`src/rtl/elevator_request_scheduler_pkg.sv`:
```
// Shared constants and the scheduler state type for the elevator request scheduler.
package elevator_pkg;

  localparam int unsigned NUM_FLOORS         = 11;
  localparam int unsigned FLOOR_W            = 4;
  localparam int unsigned TRAVEL_TIMEOUT_DEF = 4096;

  typedef enum logic [2:0] {
    IDLE,
    SELECT,
    DISPATCH,
    TRAVEL,
    SERVICE,
    HALT
  } sched_state_t;

endpackage

```
`src/rtl/elevator_request_scheduler_if.sv`:
```
// Button, car-position and dispatch signals between the scheduler, the debouncers and the motion FSM.
interface elevator_request_scheduler_if #(
  parameter int unsigned NUM_FLOORS = elevator_pkg::NUM_FLOORS,
  parameter int unsigned FLOOR_W    = elevator_pkg::FLOOR_W
);

  logic [NUM_FLOORS-1:0] hall_call_pulse;
  logic [NUM_FLOORS-1:0] car_call_pulse;
  logic [FLOOR_W-1:0]    current_floor;
  logic                  at_floor;
  logic                  dispatch_ready;
  logic                  service_done;
  logic                  emergency;
  logic                  power_on;
  logic                  target_valid;
  logic [FLOOR_W-1:0]    target_floor;
  logic                  target_up;
  logic [NUM_FLOORS-1:0] hall_call_lights;
  logic [NUM_FLOORS-1:0] car_call_lights;
  logic                  sched_busy;
  logic                  fault;

  modport master (
    input  hall_call_pulse, car_call_pulse, current_floor, at_floor,
           dispatch_ready, service_done, emergency, power_on,
    output target_valid, target_floor, target_up, hall_call_lights,
           car_call_lights, sched_busy, fault
  );

  modport slave (
    output hall_call_pulse, car_call_pulse, current_floor, at_floor,
           dispatch_ready, service_done, emergency, power_on,
    input  target_valid, target_floor, target_up, hall_call_lights,
           car_call_lights, sched_busy, fault
  );

endinterface

```
`src/rtl/elevator_request_scheduler_picker.sv`:
```
// Combinational LOOK helper: nearest pending floor above/below the car and the direction to take.
module floor_request_picker #(
  parameter int unsigned NUM_FLOORS = 11,
  parameter int unsigned FLOOR_W    = 4
) (
  input  logic [NUM_FLOORS-1:0] pending,
  input  logic [FLOOR_W-1:0]    current_floor,
  input  logic                  dir_up,
  output logic                  found_above,
  output logic [FLOOR_W-1:0]    nearest_above,
  output logic                  found_below,
  output logic [FLOOR_W-1:0]    nearest_below,
  output logic                  here,
  output logic                  go_up,
  output logic                  go_down
);

  // Ascending scan: first hit above is the lowest, last hit below is the highest.
  always_comb begin
    found_above   = 1'b0;
    nearest_above = '0;
    found_below   = 1'b0;
    nearest_below = '0;
    here          = 1'b0;
    for (int i = 0; i < int'(NUM_FLOORS); i++) begin
      if (pending[i]) begin
        if (FLOOR_W'(i) > current_floor) begin
          if (!found_above) begin
            found_above   = 1'b1;
            nearest_above = FLOOR_W'(i);
          end
        end else if (FLOOR_W'(i) < current_floor) begin
          found_below   = 1'b1;
          nearest_below = FLOOR_W'(i);
        end else begin
          here = 1'b1;
        end
      end
    end
  end

  // Keep the current sweep direction; reverse only when nothing remains ahead.
  always_comb begin
    go_up   = found_above && (dir_up || !found_below);
    go_down = found_below && (!dir_up || !found_above);
  end

endmodule

```
`src/rtl/elevator_request_scheduler.sv`:
```
// LOOK request scheduler: latches calls, selects the next floor and hands it to the motion FSM.
module elevator_request_scheduler #(
  parameter int unsigned NUM_FLOORS     = elevator_pkg::NUM_FLOORS,
  parameter int unsigned FLOOR_W        = elevator_pkg::FLOOR_W,
  parameter int unsigned TRAVEL_TIMEOUT = elevator_pkg::TRAVEL_TIMEOUT_DEF
) (
  input logic                          clock,
  input logic                          reset,
  elevator_request_scheduler_if.master bus
);

  import elevator_pkg::*;

  localparam int unsigned TMR_W = $clog2(TRAVEL_TIMEOUT + 1);

  sched_state_t          r_state;
  logic                  r_dir_up;
  logic [NUM_FLOORS-1:0] r_hall_req;
  logic [NUM_FLOORS-1:0] r_car_req;
  logic                  r_target_valid;
  logic [FLOOR_W-1:0]    r_target_floor;
  logic                  r_target_up;
  logic                  r_busy;
  logic                  r_fault;
  logic [TMR_W-1:0]      r_timer;

  logic [NUM_FLOORS-1:0] w_pending;
  logic [NUM_FLOORS-1:0] w_clr;
  logic [NUM_FLOORS-1:0] w_hall_next;
  logic [NUM_FLOORS-1:0] w_car_next;
  logic                  w_pending_next_any;
  logic                  w_halt_req;
  logic                  w_found_above;
  logic                  w_found_below;
  logic                  w_here;
  logic                  w_any;
  logic                  w_go_up;
  logic                  w_go_down;
  logic [FLOOR_W-1:0]    w_nearest_above;
  logic [FLOOR_W-1:0]    w_nearest_below;

  // Clear beats a same-cycle set; losing power drops every car call, pulses included.
  always_comb begin
    w_clr              = bus.service_done ? (NUM_FLOORS'(1) << r_target_floor) : '0;
    w_hall_next        = (r_hall_req | bus.hall_call_pulse) & ~w_clr;
    w_car_next         = bus.power_on ? ((r_car_req | bus.car_call_pulse) & ~w_clr) : '0;
    w_pending          = r_hall_req | r_car_req;
    w_pending_next_any = |(w_hall_next | w_car_next);
    w_halt_req         = bus.emergency || !bus.power_on;
    w_any              = w_found_above || w_found_below || w_here;
  end

  floor_request_picker #(
    .NUM_FLOORS (NUM_FLOORS),
    .FLOOR_W    (FLOOR_W)
  ) u_picker (
    .pending       (w_pending),
    .current_floor (bus.current_floor),
    .dir_up        (r_dir_up),
    .found_above   (w_found_above),
    .nearest_above (w_nearest_above),
    .found_below   (w_found_below),
    .nearest_below (w_nearest_below),
    .here          (w_here),
    .go_up         (w_go_up),
    .go_down       (w_go_down)
  );

  always_ff @(posedge clock or posedge reset) begin
    if (reset) begin
      r_hall_req <= '0;
      r_car_req  <= '0;
    end else begin
      r_hall_req <= w_hall_next;
      r_car_req  <= w_car_next;
    end
  end

  // Scheduler FSM; emergency or power loss overrides every state.
  always_ff @(posedge clock or posedge reset) begin
    if (reset) begin
      r_state        <= IDLE;
      r_dir_up       <= 1'b1;
      r_target_valid <= 1'b0;
      r_target_floor <= '0;
      r_target_up    <= 1'b1;
      r_busy         <= 1'b0;
      r_fault        <= 1'b0;
      r_timer        <= '0;
    end else if (w_halt_req) begin
      r_state        <= HALT;
      r_target_valid <= 1'b0;
      r_busy         <= 1'b0;
    end else begin
      case (r_state)
        IDLE: begin
          if (w_pending != '0) begin
            r_state <= SELECT;
            r_busy  <= 1'b1;
          end
        end
        SELECT: begin
          if (!w_any) begin
            r_state <= IDLE;
            r_busy  <= 1'b0;
          end else begin
            r_state        <= DISPATCH;
            r_target_valid <= 1'b1;
            if (w_go_up) begin
              r_target_floor <= w_nearest_above;
              r_dir_up       <= 1'b1;
              r_target_up    <= 1'b1;
            end else if (w_go_down) begin
              r_target_floor <= w_nearest_below;
              r_dir_up       <= 1'b0;
              r_target_up    <= 1'b0;
            end else begin
              r_target_floor <= bus.current_floor;
              r_target_up    <= 1'b1;
            end
          end
        end
        DISPATCH: begin
          if (r_target_valid && bus.dispatch_ready) begin
            r_state        <= TRAVEL;
            r_target_valid <= 1'b0;
            r_timer        <= '0;
          end
        end
        TRAVEL: begin
          if (bus.at_floor && (bus.current_floor == r_target_floor)) begin
            r_state <= SERVICE;
          end else if (r_timer == TMR_W'(TRAVEL_TIMEOUT - 1)) begin
            r_state <= HALT;
            r_fault <= 1'b1;
            r_busy  <= 1'b0;
          end else begin
            r_timer <= r_timer + TMR_W'(1);
          end
        end
        SERVICE: begin
          if (bus.service_done) begin
            if (w_pending_next_any) begin
              r_state <= SELECT;
            end else begin
              r_state <= IDLE;
              r_busy  <= 1'b0;
            end
          end
        end
        HALT: begin
          // A timeout fault latches the car here until reset.
          if (!r_fault) r_state <= IDLE;
        end
        default: begin
          r_state <= IDLE;
          r_busy  <= 1'b0;
        end
      endcase
    end
  end

  assign bus.target_valid     = r_target_valid;
  assign bus.target_floor     = r_target_floor;
  assign bus.target_up        = r_target_up;
  assign bus.hall_call_lights = r_hall_req;
  assign bus.car_call_lights  = r_car_req;
  assign bus.sched_busy       = r_busy;
  assign bus.fault            = r_fault;

endmodule
```
`src/flat_wrapper.sv`:
```
// flat-port wrapper written by rule: the top's interface ports become plain ports
module elevator_request_scheduler_flat import elevator_pkg::*;
#(
  parameter int unsigned NUM_FLOORS     = elevator_pkg::NUM_FLOORS,
  parameter int unsigned FLOOR_W        = elevator_pkg::FLOOR_W,
  parameter int unsigned TRAVEL_TIMEOUT = elevator_pkg::TRAVEL_TIMEOUT_DEF
)
  (clock, reset, bus_hall_call_pulse, bus_car_call_pulse, bus_current_floor, bus_at_floor, bus_dispatch_ready, bus_service_done, bus_emergency, bus_power_on, bus_target_valid, bus_target_floor, bus_target_up, bus_hall_call_lights, bus_car_call_lights, bus_sched_busy, bus_fault);
  elevator_request_scheduler_if #(.NUM_FLOORS(NUM_FLOORS), .FLOOR_W(FLOOR_W)) bus_i ();
  input logic clock;
  input logic reset;
  input wire logic [$bits(bus_i.hall_call_pulse)-1:0] bus_hall_call_pulse;
  input wire logic [$bits(bus_i.car_call_pulse)-1:0] bus_car_call_pulse;
  input wire logic [$bits(bus_i.current_floor)-1:0] bus_current_floor;
  input wire logic [$bits(bus_i.at_floor)-1:0] bus_at_floor;
  input wire logic [$bits(bus_i.dispatch_ready)-1:0] bus_dispatch_ready;
  input wire logic [$bits(bus_i.service_done)-1:0] bus_service_done;
  input wire logic [$bits(bus_i.emergency)-1:0] bus_emergency;
  input wire logic [$bits(bus_i.power_on)-1:0] bus_power_on;
  output wire logic [$bits(bus_i.target_valid)-1:0] bus_target_valid;
  output wire logic [$bits(bus_i.target_floor)-1:0] bus_target_floor;
  output wire logic [$bits(bus_i.target_up)-1:0] bus_target_up;
  output wire logic [$bits(bus_i.hall_call_lights)-1:0] bus_hall_call_lights;
  output wire logic [$bits(bus_i.car_call_lights)-1:0] bus_car_call_lights;
  output wire logic [$bits(bus_i.sched_busy)-1:0] bus_sched_busy;
  output wire logic [$bits(bus_i.fault)-1:0] bus_fault;
  assign bus_i.hall_call_pulse = bus_hall_call_pulse;
  assign bus_i.car_call_pulse = bus_car_call_pulse;
  assign bus_i.current_floor = bus_current_floor;
  assign bus_i.at_floor = bus_at_floor;
  assign bus_i.dispatch_ready = bus_dispatch_ready;
  assign bus_i.service_done = bus_service_done;
  assign bus_i.emergency = bus_emergency;
  assign bus_i.power_on = bus_power_on;
  assign bus_target_valid = bus_i.target_valid;
  assign bus_target_floor = bus_i.target_floor;
  assign bus_target_up = bus_i.target_up;
  assign bus_hall_call_lights = bus_i.hall_call_lights;
  assign bus_car_call_lights = bus_i.car_call_lights;
  assign bus_sched_busy = bus_i.sched_busy;
  assign bus_fault = bus_i.fault;
  elevator_request_scheduler #(.NUM_FLOORS(NUM_FLOORS), .FLOOR_W(FLOOR_W), .TRAVEL_TIMEOUT(TRAVEL_TIMEOUT)) u_core (.clock(clock), .reset(reset), .bus(bus_i));
endmodule
```
`config.mk`:
```
export PLATFORM = ihp-sg13g2
export DESIGN_NAME = elevator_request_scheduler_flat
export DESIGN_NICKNAME = d
export VERILOG_FILES = /design/src/rtl/elevator_request_scheduler_pkg.sv /design/src/rtl/elevator_request_scheduler_if.sv /design/src/rtl/elevator_request_scheduler_picker.sv /design/src/rtl/elevator_request_scheduler.sv /design/src/flat_wrapper.sv
export SDC_FILE = /design/constraint.sdc
export NUM_CORES = 1
export LEC_CHECK = 0
export ABC_CLOCK_PERIOD_IN_PS = 1870
export BUFFER_PORTS_ARGS = -buffer_cell sg13g2_buf_4
export CAP_MARGIN = 20
export CORE_ASPECT_RATIO = 1.75
export CORE_MARGIN = 18
export CORE_UTILIZATION = 49
export CTS_BUF_LIST = sg13g2_buf_8
export DETAILED_ROUTE_END_ITERATION = 6
export PLACE_DENSITY = 0.73
export SYNTH_ARGS = -nofsm -noshare
export SYNTH_HDL_FRONTEND = slang
export SYNTH_SLANG_ARGS = --single-unit
```
`constraint.sdc`:
```
create_clock -name clock -period 1.87 [get_ports clock]
set_input_delay 0.374 -clock clock [delete_from_list [all_inputs] [get_ports clock]]
set_output_delay 0.374 -clock clock [all_outputs]
set_load 0.005 [all_outputs]
```
==> results of run 1 <==
area by class of cell:
type                    count  area (sq um)  area share, %
clock inverters             1         5.443        0.07429
inverters                  16         87.09          1.189
repair buffers            131          1450          19.79
multi-input cells         339          3264          44.55
flip-flops and latches     47          2308          31.50
clock buffers               9         212.3          2.897
power breakdown:
group | switching [mW] | internal [mW]
registers | 0.0899 | 1.48
clock network | 0.245 | 0.355
logic | 0.318 | 0.299
total | 0.654 | 2.13
flip-flops by register name (all words and copies together), names as in the netlist:
register	count
u_core.bus.car_call_lights	11
u_core.bus.hall_call_lights	11
u_core.r_dir_up	1
u_core.r_timer	13
u_core.bus.target_floor	4
u_core.bus.fault	1
u_core.r_state	3
u_core.bus.target_up	1
u_core.bus.sched_busy	1
u_core.bus.target_valid	1
cell families after synthesis:
family,after synthesis
xor+xnor,12
mux,10
flops,47
buf+inv,43
simple gates,203
compound gates,114
cell usage in the layout, fill, tap and decap left out, types with 10 or more instances in the layout:
cell type | netlist | layout
sg13g2_a21oi_1 | 24 | 24
sg13g2_a22oi_1 | 17 | 17
sg13g2_and2_1 | 10 | 10
sg13g2_buf_1 | 16 | 61
sg13g2_buf_4 | 4 | 63
sg13g2_buf_8 | 3 | 11
sg13g2_dfrbpq_1 | 47 | 44
sg13g2_inv_1 | 16 | 17
sg13g2_mux2_1 | 10 | 10
sg13g2_nand2_1 | 35 | 35
sg13g2_nand2b_1 | 13 | 12
sg13g2_nand3_1 | 12 | 12
sg13g2_nor2_1 | 74 | 74
sg13g2_nor3_1 | 11 | 11
sg13g2_o21ai_1 | 54 | 54
sg13g2_or2_1 | 11 | 10
worst max-delay path, cell delays in order:
cell and delay, ns:
sg13g2_buf_4 0.08, sg13g2_nand2_1 0.07, sg13g2_a21o_1 0.13, sg13g2_a221oi_1 0.22, sg13g2_buf_2 0.14, sg13g2_nand4_1 0.14, sg13g2_a221oi_1 0.17, sg13g2_buf_2 0.14
sg13g2_a21o_1 0.15, sg13g2_a21oi_2 0.11, sg13g2_mux2_1 0.16
worst max-delay path by stage:
stage,startpoint,slack [ns],end,depth (start not counted)
after floorplan,bus_current_floor[3],0.17,u_core.r_state[0]$_DFFE_PP0P_,10
after global placement,bus_current_floor[0],-0.04,u_core.r_state[0]$_DFFE_PP0P_,10
after detailed placement,bus_current_floor[0],-0.08,u_core.bus.target_floor[3]$_DFFE_PP0P_,11
after CTS,u_core.bus.car_call_lights[4]$_DFF_PP0_,0.01,u_core.r_state[2]$_DFFE_PP0P_,9
after global routing,u_core.bus.hall_call_lights[3]$_DFF_PP0_,-0.001,u_core.r_state[0]$_DFFE_PP0P_,10
final,bus_current_floor[0],0.06,u_core.r_state[0]$_DFFE_PP0P_,11
layer usage:
metal | vias to the layer above | track usage [%]
Metal1 | 1754 | -
Metal2 | 1681 | 28.73
Metal3 | 248 | 11.34
Metal4 | 0 | 1.110
Metal5 | - | 0
per-stage QoR:
stage / power, mW / utilization, % / hold WS, ns
6_report: 2.783 / 61.78 / 0.2980
5_1_grt: 2.898 / 61.78 / 0.3183
3_5_place_dp: 2.181 / 59.64 / 0.2947
4_1_cts: 2.785 / 61.47 / 0.3030
2_1_floorplan: 1.872 / - / 0.2778
3_3_place_gp: 2.170 / 59.64 / 0.2922
repair_timing:
action,in CTS,in global routing
hold endpoints to repair,0,0
hold buffers,0,0
gates resized for setup,0,5
endpoints found under the setup margin,0,9
setup buffers,0,3
Yosys cell counts (8+ instances only):
library cell and count:
sg13g2_a221oi_1 9, sg13g2_a21oi_1 24, sg13g2_or2_1 11, sg13g2_a22oi_1 17, sg13g2_xor2_1 8, sg13g2_nand2_1 35, sg13g2_nand2b_1 13, sg13g2_nand4_1 8
sg13g2_o21ai_1 54, sg13g2_nor3_1 11, sg13g2_inv_1 16, sg13g2_a21o_1 9, sg13g2_buf_1 16, sg13g2_nand3_1 12, sg13g2_nor2_1 74, sg13g2_dfrbpq_1 47
sg13g2_mux2_1 10, sg13g2_and2_1 10
==> results.json, run 1 <==
{
  "synth_area_sq_um": 5928,
  "cp_capture_type": "register",
  "setup_viol_count_final": 0,
  "largest_net_degree_at_the_start_of_global_routing": 9,
  "grt_antenna_before_repair": 0,
  "tightestPinTransition_ns": 0.5033,
  "post_route_cells_drive_above_1_share_pct": 16.94,
  "drt-total-wl_um": 15090,
  "synth_simple_gate_area_share_pct": 29.51,
  "floorplan.io_pins": 63,
  "r2r_start": "u_core.bus.hall_call_lights[3]$_DFF_PP0_",
  "peakVddDrop_uv": 3852,
  "netlist_top_cells_area": "sg13g2_dfrbpq_1, sg13g2_nor2_1, sg13g2_o21ai_1",
  "post-dp-hpwl_um": 12640,
  "floorplan.initialDensity_pct": 49.98,
  "syn2layout_area_growth_pct": 23.60,
  "grt_first_pass_wirelength_um": 23320,
  "detailedPlace.worstSlack_ns": -0.07651,
  "die_w_um": 119.1,
  "die_y_um": 181.5,
  "primary_flip_flop_cell_chosen_by_synthesis_mapping": "sg13g2_dfrbpq_1",
  "slew_headroom_pct": 79.93,
  "clk_root_buffer_cell": "sg13g2_buf_8",
  "insertedDiodeCount": 0,
  "routed-wl-metal3_um": 5112,
  "cts.sinks": 47,
  "clock-skew-final_ns": 0.003113,
  "portBuffers": 62,
  "cts_tree": "done",
  "hold_end": "u_core.bus.fault$_DFFE_PP0P_",
  "ys_warn_count": 1,
  "setup-tns-final_ns": 0,
  "timing.critical_path.fanout_max": 5,
  "synth_xor_xnor_area_share_pct": 2.939,
  "synth_top_area_share_pct": 38.85,
  "fraction_of_synthesized_area_in_multiplexers_pct": 3.061,
  "finalWeightedCongestion": 0.5288,
  "cts-htree-levels": 3,
  "fin_crit_share_pct": 97.01,
  "timing_hold_violations_final": 0,
  "regToRegEndpoint": "u_core.r_state[0]$_DFFE_PP0P_",
  "register_bit_count_reported_by_yosys": 47,
  "reg2reg_depth": 10,
  "post_dp_cell_area_sq_um": 7073,
  "reg2reg_setup_slack_ns": 0.07,
  "place.detailed.instances": 530,
  "placement_rows": 38,
  "worst-setup-path-type": "in -> reg",
  "max-cap-violations": 0,
  "final_period_minus_worst_setup_slack_ns": 1.814,
  "drv_slew": 0,
  "syn-instance-count": 429,
  "outcome": "completed",
  "vias_in_the_first_global_route": 3405,
  "fraction_of_the_mapped_netlist_area_in_compound_gates_pct": 19.43,
  "postRouteAntennaNets": 0,
  "powerDensity_nw_per_um2": 379.9,
  "critical_path_arrival_ns": 1.87,
  "grt_overflow_total": 0,
  "min_setup_slack_post_route_ns": 0.05585,
  "cts-buffers-inserted": 9,
  "via_per_inst": 6.783,
  "clk_latency_ns": 0.17,
  "hold_path_depth": 1,
  "worst_ep_required_time_ns": 1.93,
  "maxUsedRoutingLayer": "Metal4",
  "post_synth.cell_area_avg_sq_um": 13.82,
  "drtPass1Iterations": 4,
  "static-leakage-power_nw": 318.8,
  "holdCritPathClass": "reg -> reg",
  "synth_area_leader_cell": "sg13g2_dfrbpq_1",
  "design.die.area_sq_um": 21620,
  "worst_setup_path_start_kind": "input port",
  "wl_metal2_um": 8331,
  "ys_seq_area_share_pct": 38.85,
  "track_usage_pct": 9.774,
  "synth.distinct_cells": 31,
  "drt_drc_violations_left": 0,
  "synth_comb_area_leader": "simple AND/OR/NAND/NOR gates",
  "number_of_drc_markers_in_iteration_0": 369,
  "core_area_sq_um": 11860,
  "metal4_wirelength_um": 1649,
  "min_from": "u_core.bus.fault$_DFFE_PP0P_",
  "max_fanout_violation_count": 0,
  "detailroute.via_count": 3683,
  "route.detailed.wl_per_inst_um": 27.80,
  "nNetsFinal": 577,
  "maxClockFrequency_ghz": 0.5512,
  "fillers": 673,
  "synthesis.nets": 462,
  "fin_cells": 543,
  "taps": 0,
  "clk_path_buf_depth": 2,
  "clk_transition_reported_paths_ns": 0.03,
  "layout.cell_area.non_filler_sq_um": 7327
}
Power figures use the tool's default switching activity.
==> run 2: changes to the inputs <==
--- a/config.mk
+++ b/config.mk
@@ -6,13 +6,16 @@
 export NUM_CORES = 1
 export LEC_CHECK = 0
+export ABC_AREA = 1
 export ABC_CLOCK_PERIOD_IN_PS = 1870
 export BUFFER_PORTS_ARGS = -buffer_cell sg13g2_buf_4
 export CAP_MARGIN = 20
+export CELL_PAD_IN_SITES_DETAIL_PLACEMENT = 1
+export CELL_PAD_IN_SITES_GLOBAL_PLACEMENT = 1
 export CORE_ASPECT_RATIO = 1.75
 export CORE_MARGIN = 18
-export CORE_UTILIZATION = 49
+export CORE_UTILIZATION = 43
 export CTS_BUF_LIST = sg13g2_buf_8
 export DETAILED_ROUTE_END_ITERATION = 6
-export PLACE_DENSITY = 0.73
+export PLACE_DENSITY = 0.84
 export SYNTH_ARGS = -nofsm -noshare
 export SYNTH_HDL_FRONTEND = slang
==> constraint.sdc (replaced) <==
create_clock -name clock -period 1.87 [get_ports clock]
set_input_delay 0.374 -clock clock [delete_from_list [all_inputs] [get_ports clock]]
set_output_delay 0.374 -clock clock [all_outputs]
set_load 0.1 [all_outputs]
==> results.json, run 2 <==
{
  "slew_headroom_pct": 88.78,
  "worst_ep_required_time_ns": 1.91,
  "timing.critical_path.fanout_max": 7,
  "timing_hold_violations_final": 0,
  "synthesis.nets": 437,
  "holdCritPathClass": "reg -> reg",
  "design.die.area_sq_um": 21700,
  "final.hold.worst_slack_ns": 0.2992,
  "floorplan.io_pins": 63,
  "detailroute.via_count": 3602,
  "rsz0062_at_grt": "yes",
  "synth_area_sq_um": 5225,
  "clk_path_buf_depth": 2,
  "cts-buffers-inserted": 9,
  "syn2layout_area_growth_pct": 43.85,
  "die_w_um": 119.3,
  "primary_flip_flop_cell_chosen_by_synthesis_mapping": "sg13g2_dfrbpq_1",
  "post-dp-hpwl_um": 12850,
  "die_y_um": 181.8,
  "largest_net_degree_at_the_start_of_global_routing": 9,
  "violations": "negative setup slack",
  "postRouteAntennaNets": 0,
  "fin_crit_share_pct": 105.7,
  "synth_area_leader_cell": "sg13g2_dfrbpq_1",
  "grt_antenna_before_repair": 0,
  "post_route_cells_drive_above_1_share_pct": 26.05,
  "ys_warn_count": 1,
  "post_synth.cell_area_avg_sq_um": 12.93,
  "drt_drc_violations_left": 0,
  "floorplan.initialDensity_pct": 43.81,
  "critical_path.max_stage_delay_ns": 0.20,
  "synth_top_area_share_pct": 44.06,
  "setup-tns-final_ns": -0.3663,
  "min_setup_slack_post_route_ns": -0.1074,
  "path_cells": "nand3_1, nor2b_2, nand2_2, nor2b_2, nand4_1, nor2_2, nand2_2, nor2b_2, nand2_2, o21ai_1, buf_1, buf_2, inv_4, buf_8, a21o_1, buf_1, a21oi_1",
  "insertedDiodeCount": 0,
  "largest_register_ffs": 13,
  "max_flop_register": "u_core.r_timer",
  "commonest_cells_in_the_synthesized_netlist": "sg13g2_nand2_1, sg13g2_nor2_1, sg13g2_inv_1, sg13g2_dfrbpq_1, sg13g2_a21oi_1",
  "netlist_top_cells_area": "sg13g2_dfrbpq_1, sg13g2_nand2_1, sg13g2_nor2_1",
  "drt-total-wl_um": 17010,
  "syn-instance-count": 404,
  "maxClockFrequency_ghz": 0.5057,
  "register_bit_count_reported_by_yosys": 47,
  "drv_slew": 0,
  "drtPass1Iterations": 4,
  "via_per_inst": 6.054,
  "ys_seq_area_share_pct": 44.06,
  "route.detailed.wl_per_inst_um": 28.58,
  "crit_slowest_cell": "sg13g2_dfrbpq_2",
  "clk_root_buffer_cell": "sg13g2_buf_8",
  "setup_viol_count_final": 7,
  "final_period_minus_worst_setup_slack_ns": 1.977,
  "clk_transition_reported_paths_ns": 0.03,
  "leading_cell_types_in_the_layout_fill_and_taps_excluded": "sg13g2_buf_1, sg13g2_buf_4, sg13g2_inv_1, sg13g2_nand2_1, sg13g2_nor2_1",
  "max_fanout_violation_count": 0,
  "synth.distinct_cells": 27,
  "max-cap-violations": 0,
  "outcome": "complete, but fails checks",
  "cts_tree": "done",
  "cts-htree-levels": 3,
  "taps": 0,
  "worst-path-buf-inv": 5,
  "cts-hold-fix-buffers": 0,
  "grt_first_pass_wirelength_um": 23180,
  "cp_capture_type": "register",
  "yosysMostFrequentCell": "sg13g2_nand2_1",
  "worst_path_dominant_cell_family": "simple AND/OR/NAND/NOR gates",
  "static-leakage-power_nw": 252.0,
  "worst_setup_path_start_kind": "register",
  "clk_latency_ns": 0.18,
  "most_common_library_cell_in_the_layout_ignoring_fill_and_taps": "sg13g2_buf_1",
  "fillers": 891,
  "core_area_sq_um": 11930,
  "track_usage_pct": 9.869,
  "number_of_drc_markers_in_iteration_0": 277,
  "worst-setup-path-type": "reg -> reg",
  "peakVddDrop_uv": 8182,
  "finalWeightedCongestion": 0.5204,
  "placement_rows": 38,
  "critical_path_arrival_ns": 2.02,
  "grt_overflow_total": 0,
  "tightestPinTransition_ns": 0.2812,
  "vias_in_the_first_global_route": 3278,
  "portBuffers": 62,
  "powerDensity_nw_per_um2": 433.3,
  "nNetsFinal": 629,
  "cts.sinks": 47,
  "clock-skew-final_ns": 0.003450
}
[run 2: cell count changes in the layout (fill, tap and decap cells not counted), sizes merged, moves of 11 or more]
cell,before,now
nand2,35,72
o21ai,54,34
buf,140,192
a21oi,25,36
a22oi,17,3
inv,17,64
nor2,79,64
[run 2: logic make-up after synthesis]
logic type / Yosys count / synth area share, %
simple gates: 210 / 33.79
compound gates: 81 / 14.93
buf+inv: 65 / 6.945
flops: 47 / 44.06
xor+xnor: 1 / 0.2778
[run 2: report_power, final]
part	internal [mW]	switching, mW	total, mW
Clock	0.355	0.250	0.605
Sequential	1.48	0.0788	1.56
Combinational	0.330	0.762	1.09
[run 2: through the flow]
stage,util [%],cell area [sq um],setup WS [ns],std cells,power (mW)
floorplan,-,5225,0.05372,404,2.195
global placement,56.46,6735,-0.09362,542,2.586
detailed placement,56.46,6735,-0.1996,542,2.607
CTS,58.62,6993,0.00006706,555,3.217
global route,63.02,7517,-0.2653,595,3.374
finish,63.02,7517,-0.1074,595,3.257
[run 2: area by class of cell]
type,count,area [sq um],area share [%]
sequential,47,2308,30.70
multi-input combinational,292,2751,36.59
inverter,63,364.7,4.852
clock buffer,9,212.3,2.824
clock inverter,1,5.443,0.07241
timing repair buffer,183,1876,24.96
[run 2: metal layers]
layer | track usage, % | wire length, um
Metal4 | 0.5315 | 1376
Metal5 | 0 | 0
Metal3 | 11.14 | 5454
Metal2 | 29.95 | 10170
[run 2: worst reg2reg max path: stages, from the launching register on]
cell,delay [ns]
sg13g2_dfrbpq_2,0.20
sg13g2_nand3_1,0.12
sg13g2_nor2b_2,0.10
sg13g2_nand2_2,0.08
sg13g2_nor2b_2,0.08
sg13g2_nand4_1,0.15
sg13g2_nor2_2,0.14
sg13g2_nand2_2,0.09
sg13g2_nor2b_2,0.07
sg13g2_nand2_2,0.07
sg13g2_o21ai_1,0.13
sg13g2_buf_1,0.11
sg13g2_buf_2,0.10
sg13g2_inv_4,0.04
sg13g2_buf_8,0.08
sg13g2_a21o_1,0.13
sg13g2_buf_1,0.08
sg13g2_a21oi_1,0.09
[run 2: final timing paths]
kind,startpoint,end,slack (ns),depth (start not counted)
setup reg to reg,u_core.r_timer[0]$_DFFE_PP0P_,u_core.r_timer[9]$_DFFE_PP0P_,-0.11,17
hold / removal,u_core.r_timer[11]$_DFFE_PP0P_,u_core.r_timer[11]$_DFFE_PP0P_,0.30,2
min in group asynchronous,reset,u_core.r_timer[5]$_DFFE_PP0P_,0.50,2
hold reg to reg,u_core.r_timer[11]$_DFFE_PP0P_,u_core.r_timer[11]$_DFFE_PP0P_,0.30,2
max in group asynchronous,reset,u_core.bus.target_valid$_DFFE_PP0P_,0.89,4
setup / recovery,u_core.r_timer[0]$_DFFE_PP0P_,u_core.r_timer[9]$_DFFE_PP0P_,-0.11,17
[run 2: repair_timing]
| action | CTS | global route |
|---|---|---|
| endpoints found under the setup margin | 6 | 23 |
| resized for setup | 5 | 56 |
| setup buffers | 3 | 41 |
| pin swaps | 3 | 25 |
==> run 3: changes to the inputs <==
- SETUP_SLACK_MARGIN: unset -> 0.05
==> results.json, run 3 (same netlist as run 2, synthesis figures left out) <==
{
  "outcome": "complete, but fails checks",
  "violations": "negative setup slack",
  "max_fanout_violation_count": 0,
  "powerDensity_nw_per_um2": 424.0,
  "clock_power_share_pct": 18.2,
  "design.die.area_sq_um": 21700,
  "core_area_sq_um": 11930,
  "die_w_um": 119.3,
  "drt-total-wl_um": 18390,
  "fin_crit_share_pct": 104.5,
  "portBuffers": 62,
  "post-dp-hpwl_um": 12850,
  "leading_cell_types_in_the_layout_fill_and_taps_excluded": "sg13g2_buf_1, sg13g2_buf_4, sg13g2_inv_1, sg13g2_nand2_1, sg13g2_dfrbpq_1",
  "finalWeightedCongestion": 0.5204,
  "switching_share_pct": 34.20,
  "clock-skew-final_ns": 0.003606,
  "postRouteAntennaNets": 0,
  "drt_drc_violations_left": 0,
  "grt_antenna_before_repair": 0,
  "vias_in_the_first_global_route": 3322,
  "crit_slowest_cell": "sg13g2_dfrbpq_2",
  "setup_viol_count_final": 10,
  "fin_cells": 610,
  "path_cells": "nand3_1, nor2b_2, nand2_2, nor2b_2, nand4_1, nor2_2, nand2_2, nor2b_2, nand2_2, o21ai_1, buf_1, buf_8, inv_4, buf_8, a21o_1, buf_1, a21oi_1",
  "final_period_minus_worst_setup_slack_ns": 1.954,
  "taps": 0,
  "clk_transition_reported_paths_ns": 0.03,
  "maxClockFrequency_ghz": 0.5118,
  "floorplan.initialDensity_pct": 43.81,
  "clk_root_buffer_cell": "sg13g2_buf_8",
  "min_setup_slack_post_route_ns": -0.08408,
  "grt_first_pass_wirelength_um": 23700,
  "worst_setup_path_start_kind": "register",
  "holdCritPathClass": "reg -> reg",
  "wl_metal2_um": 10770,
  "rsz0062_at_grt": "yes",
  "routed-wl-metal3_um": 5820,
  "switchingPower_mw": 1.138,
  "cts-htree-levels": 3,
  "drv_slew": 0,
  "detailroute.via_count": 3835,
  "p_int_mw": 2.190,
  "cp_capture_type": "register",
  "track_usage_pct": 10.10,
  "clk_path_buf_depth": 2,
  "critical_path_arrival_ns": 2.01,
  "worst_ep_required_time_ns": 1.92,
  "nNetsFinal": 644,
  "cts.sinks": 47,
  "total_power_mw": 3.328,
  "metal4_wirelength_um": 1795,
  "timing.critical_path.fanout_max": 7,
  "floorplan.io_pins": 63,
  "die_y_um": 181.8,
  "tightestPinTransition_ns": 0.2664,
  "post_route_cells_drive_above_1_share_pct": 30.16,
  "max-cap-violations": 0,
  "peakVddDrop_uv": 7830,
  "number_of_drc_markers_in_iteration_0": 328,
  "largest_register_ffs": 13,
  "timing_hold_violations_final": 0,
  "route.detailed.wl_per_inst_um": 30.14,
  "most_common_library_cell_in_the_layout_ignoring_fill_and_taps": "sg13g2_buf_1",
  "place.detailed.instances": 542,
  "static-leakage-power_nw": 232.8,
  "detailedPlace.worstSlack_ns": -0.1996,
  "syn2layout_area_growth_pct": 50.21,
  "grt_overflow_total": 0,
  "slew_headroom_pct": 89.38,
  "insertedDiodeCount": 0,
  "final.hold.worst_slack_ns": 0.3163,
  "critical_path.max_stage_delay_ns": 0.19,
  "via_per_inst": 6.287,
  "maxUsedRoutingLayer": "Metal5",
  "cts_tree": "done",
  "layout.core_utilization_pct": 65.80,
  "largest_net_degree_at_the_start_of_global_routing": 9,
  "placement_rows": 38,
  "clk_latency_ns": 0.17,
  "drtPass1Iterations": 5,
  "cts-buffers-inserted": 9,
  "max_flop_register": "u_core.r_timer",
  "worst-setup-path-type": "reg -> reg",
  "seqPwrFrac_pct": 47.1,
  "pwr-share-comb_pct": 34.7
}
[run 3: cell count changes in the layout (fill, tap and decap cells not counted), moves of 4 or more]
cell / change
sg13g2_nand2_1: -7
sg13g2_nand2_2: +7
sg13g2_a21oi_1: -4
sg13g2_a21oi_2: +4
sg13g2_buf_8: +5
sg13g2_inv_1: -4
sg13g2_buf_1: +11
sg13g2_nor2_2: +6
sg13g2_nor2_1: -6
[run 3: area by class of cell]
cell class | instances | area (sq um)
fillers | 866 | 4079
multi-input cells | 292 | 2845
flip-flops and latches | 47 | 2310
repair buffers | 198 | 2090
inverters | 63 | 386.5
clock buffers | 9 | 212.3
clock inverters | 1 | 5.443
[run 3: worst max-delay path: cells and delay by family (launching register included)]
kind            cells  cell delay [ns]
buf+inv             5             0.39
compound gates      3             0.32
flops               1             0.19
simple gates        9             0.92
[run 3: power by group through the flow]
| stage | Sequential, mW | Clock, mW | Combinational (mW) |
|---|---|---|---|
| after floorplan | 1.90 | 0 | 0.300 |
| after global placement | 1.56 | 0 | 1.03 |
| after detailed placement | 1.56 | 0 | 1.04 |
| after CTS | 1.55 | 0.608 | 1.06 |
| after global routing | 1.58 | 0.642 | 1.22 |
| final | 1.57 | 0.607 | 1.15 |
[run 3: timing repair]
action,4_1_cts,5_1_grt
setup buffers,12,51
pin swaps,5,30
hold buffers,0,0
resized for setup,7,90
endpoints found under the setup margin,12,23
[run 3: metrics by stage]
| step | area, sq um | setup TNS, ns |
|---|---|---|
| final | 7849 | -0.4996 |
| after floorplan | 5225 | 0 |
| after CTS | 7065 | 0 |
| after detailed placement | 6735 | -1.988 |
| after global placement | 6735 | -0.5316 |
| after global routing | 7849 | -3.123 |
[run 3: routing by layer]
metal	track usage, %	up-vias
Metal3	11.25	228
Metal4	1.276	2
Metal1	-	1790
Metal5	0	-
Metal2	30.12	1815
[run 3: final timing paths]
path,startpoint,end,slack [ns],cells past startpoint
worst min register to register,u_core.bus.fault$_DFFE_PP0P_,u_core.bus.fault$_DFFE_PP0P_,0.32,1
worst max register to register,u_core.r_timer[2]$_DFFE_PP0P_,u_core.r_timer[9]$_DFFE_PP0P_,-0.08,17
worst max-delay path,u_core.r_timer[2]$_DFFE_PP0P_,u_core.r_timer[9]$_DFFE_PP0P_,-0.08,17
worst min-delay path,u_core.bus.fault$_DFFE_PP0P_,u_core.bus.fault$_DFFE_PP0P_,0.32,1
max in group asynchronous,reset,u_core.bus.hall_call_lights[0]$_DFF_PP0_,0.87,4
min in group asynchronous,reset,u_core.r_timer[4]$_DFFE_PP0P_,0.51,2
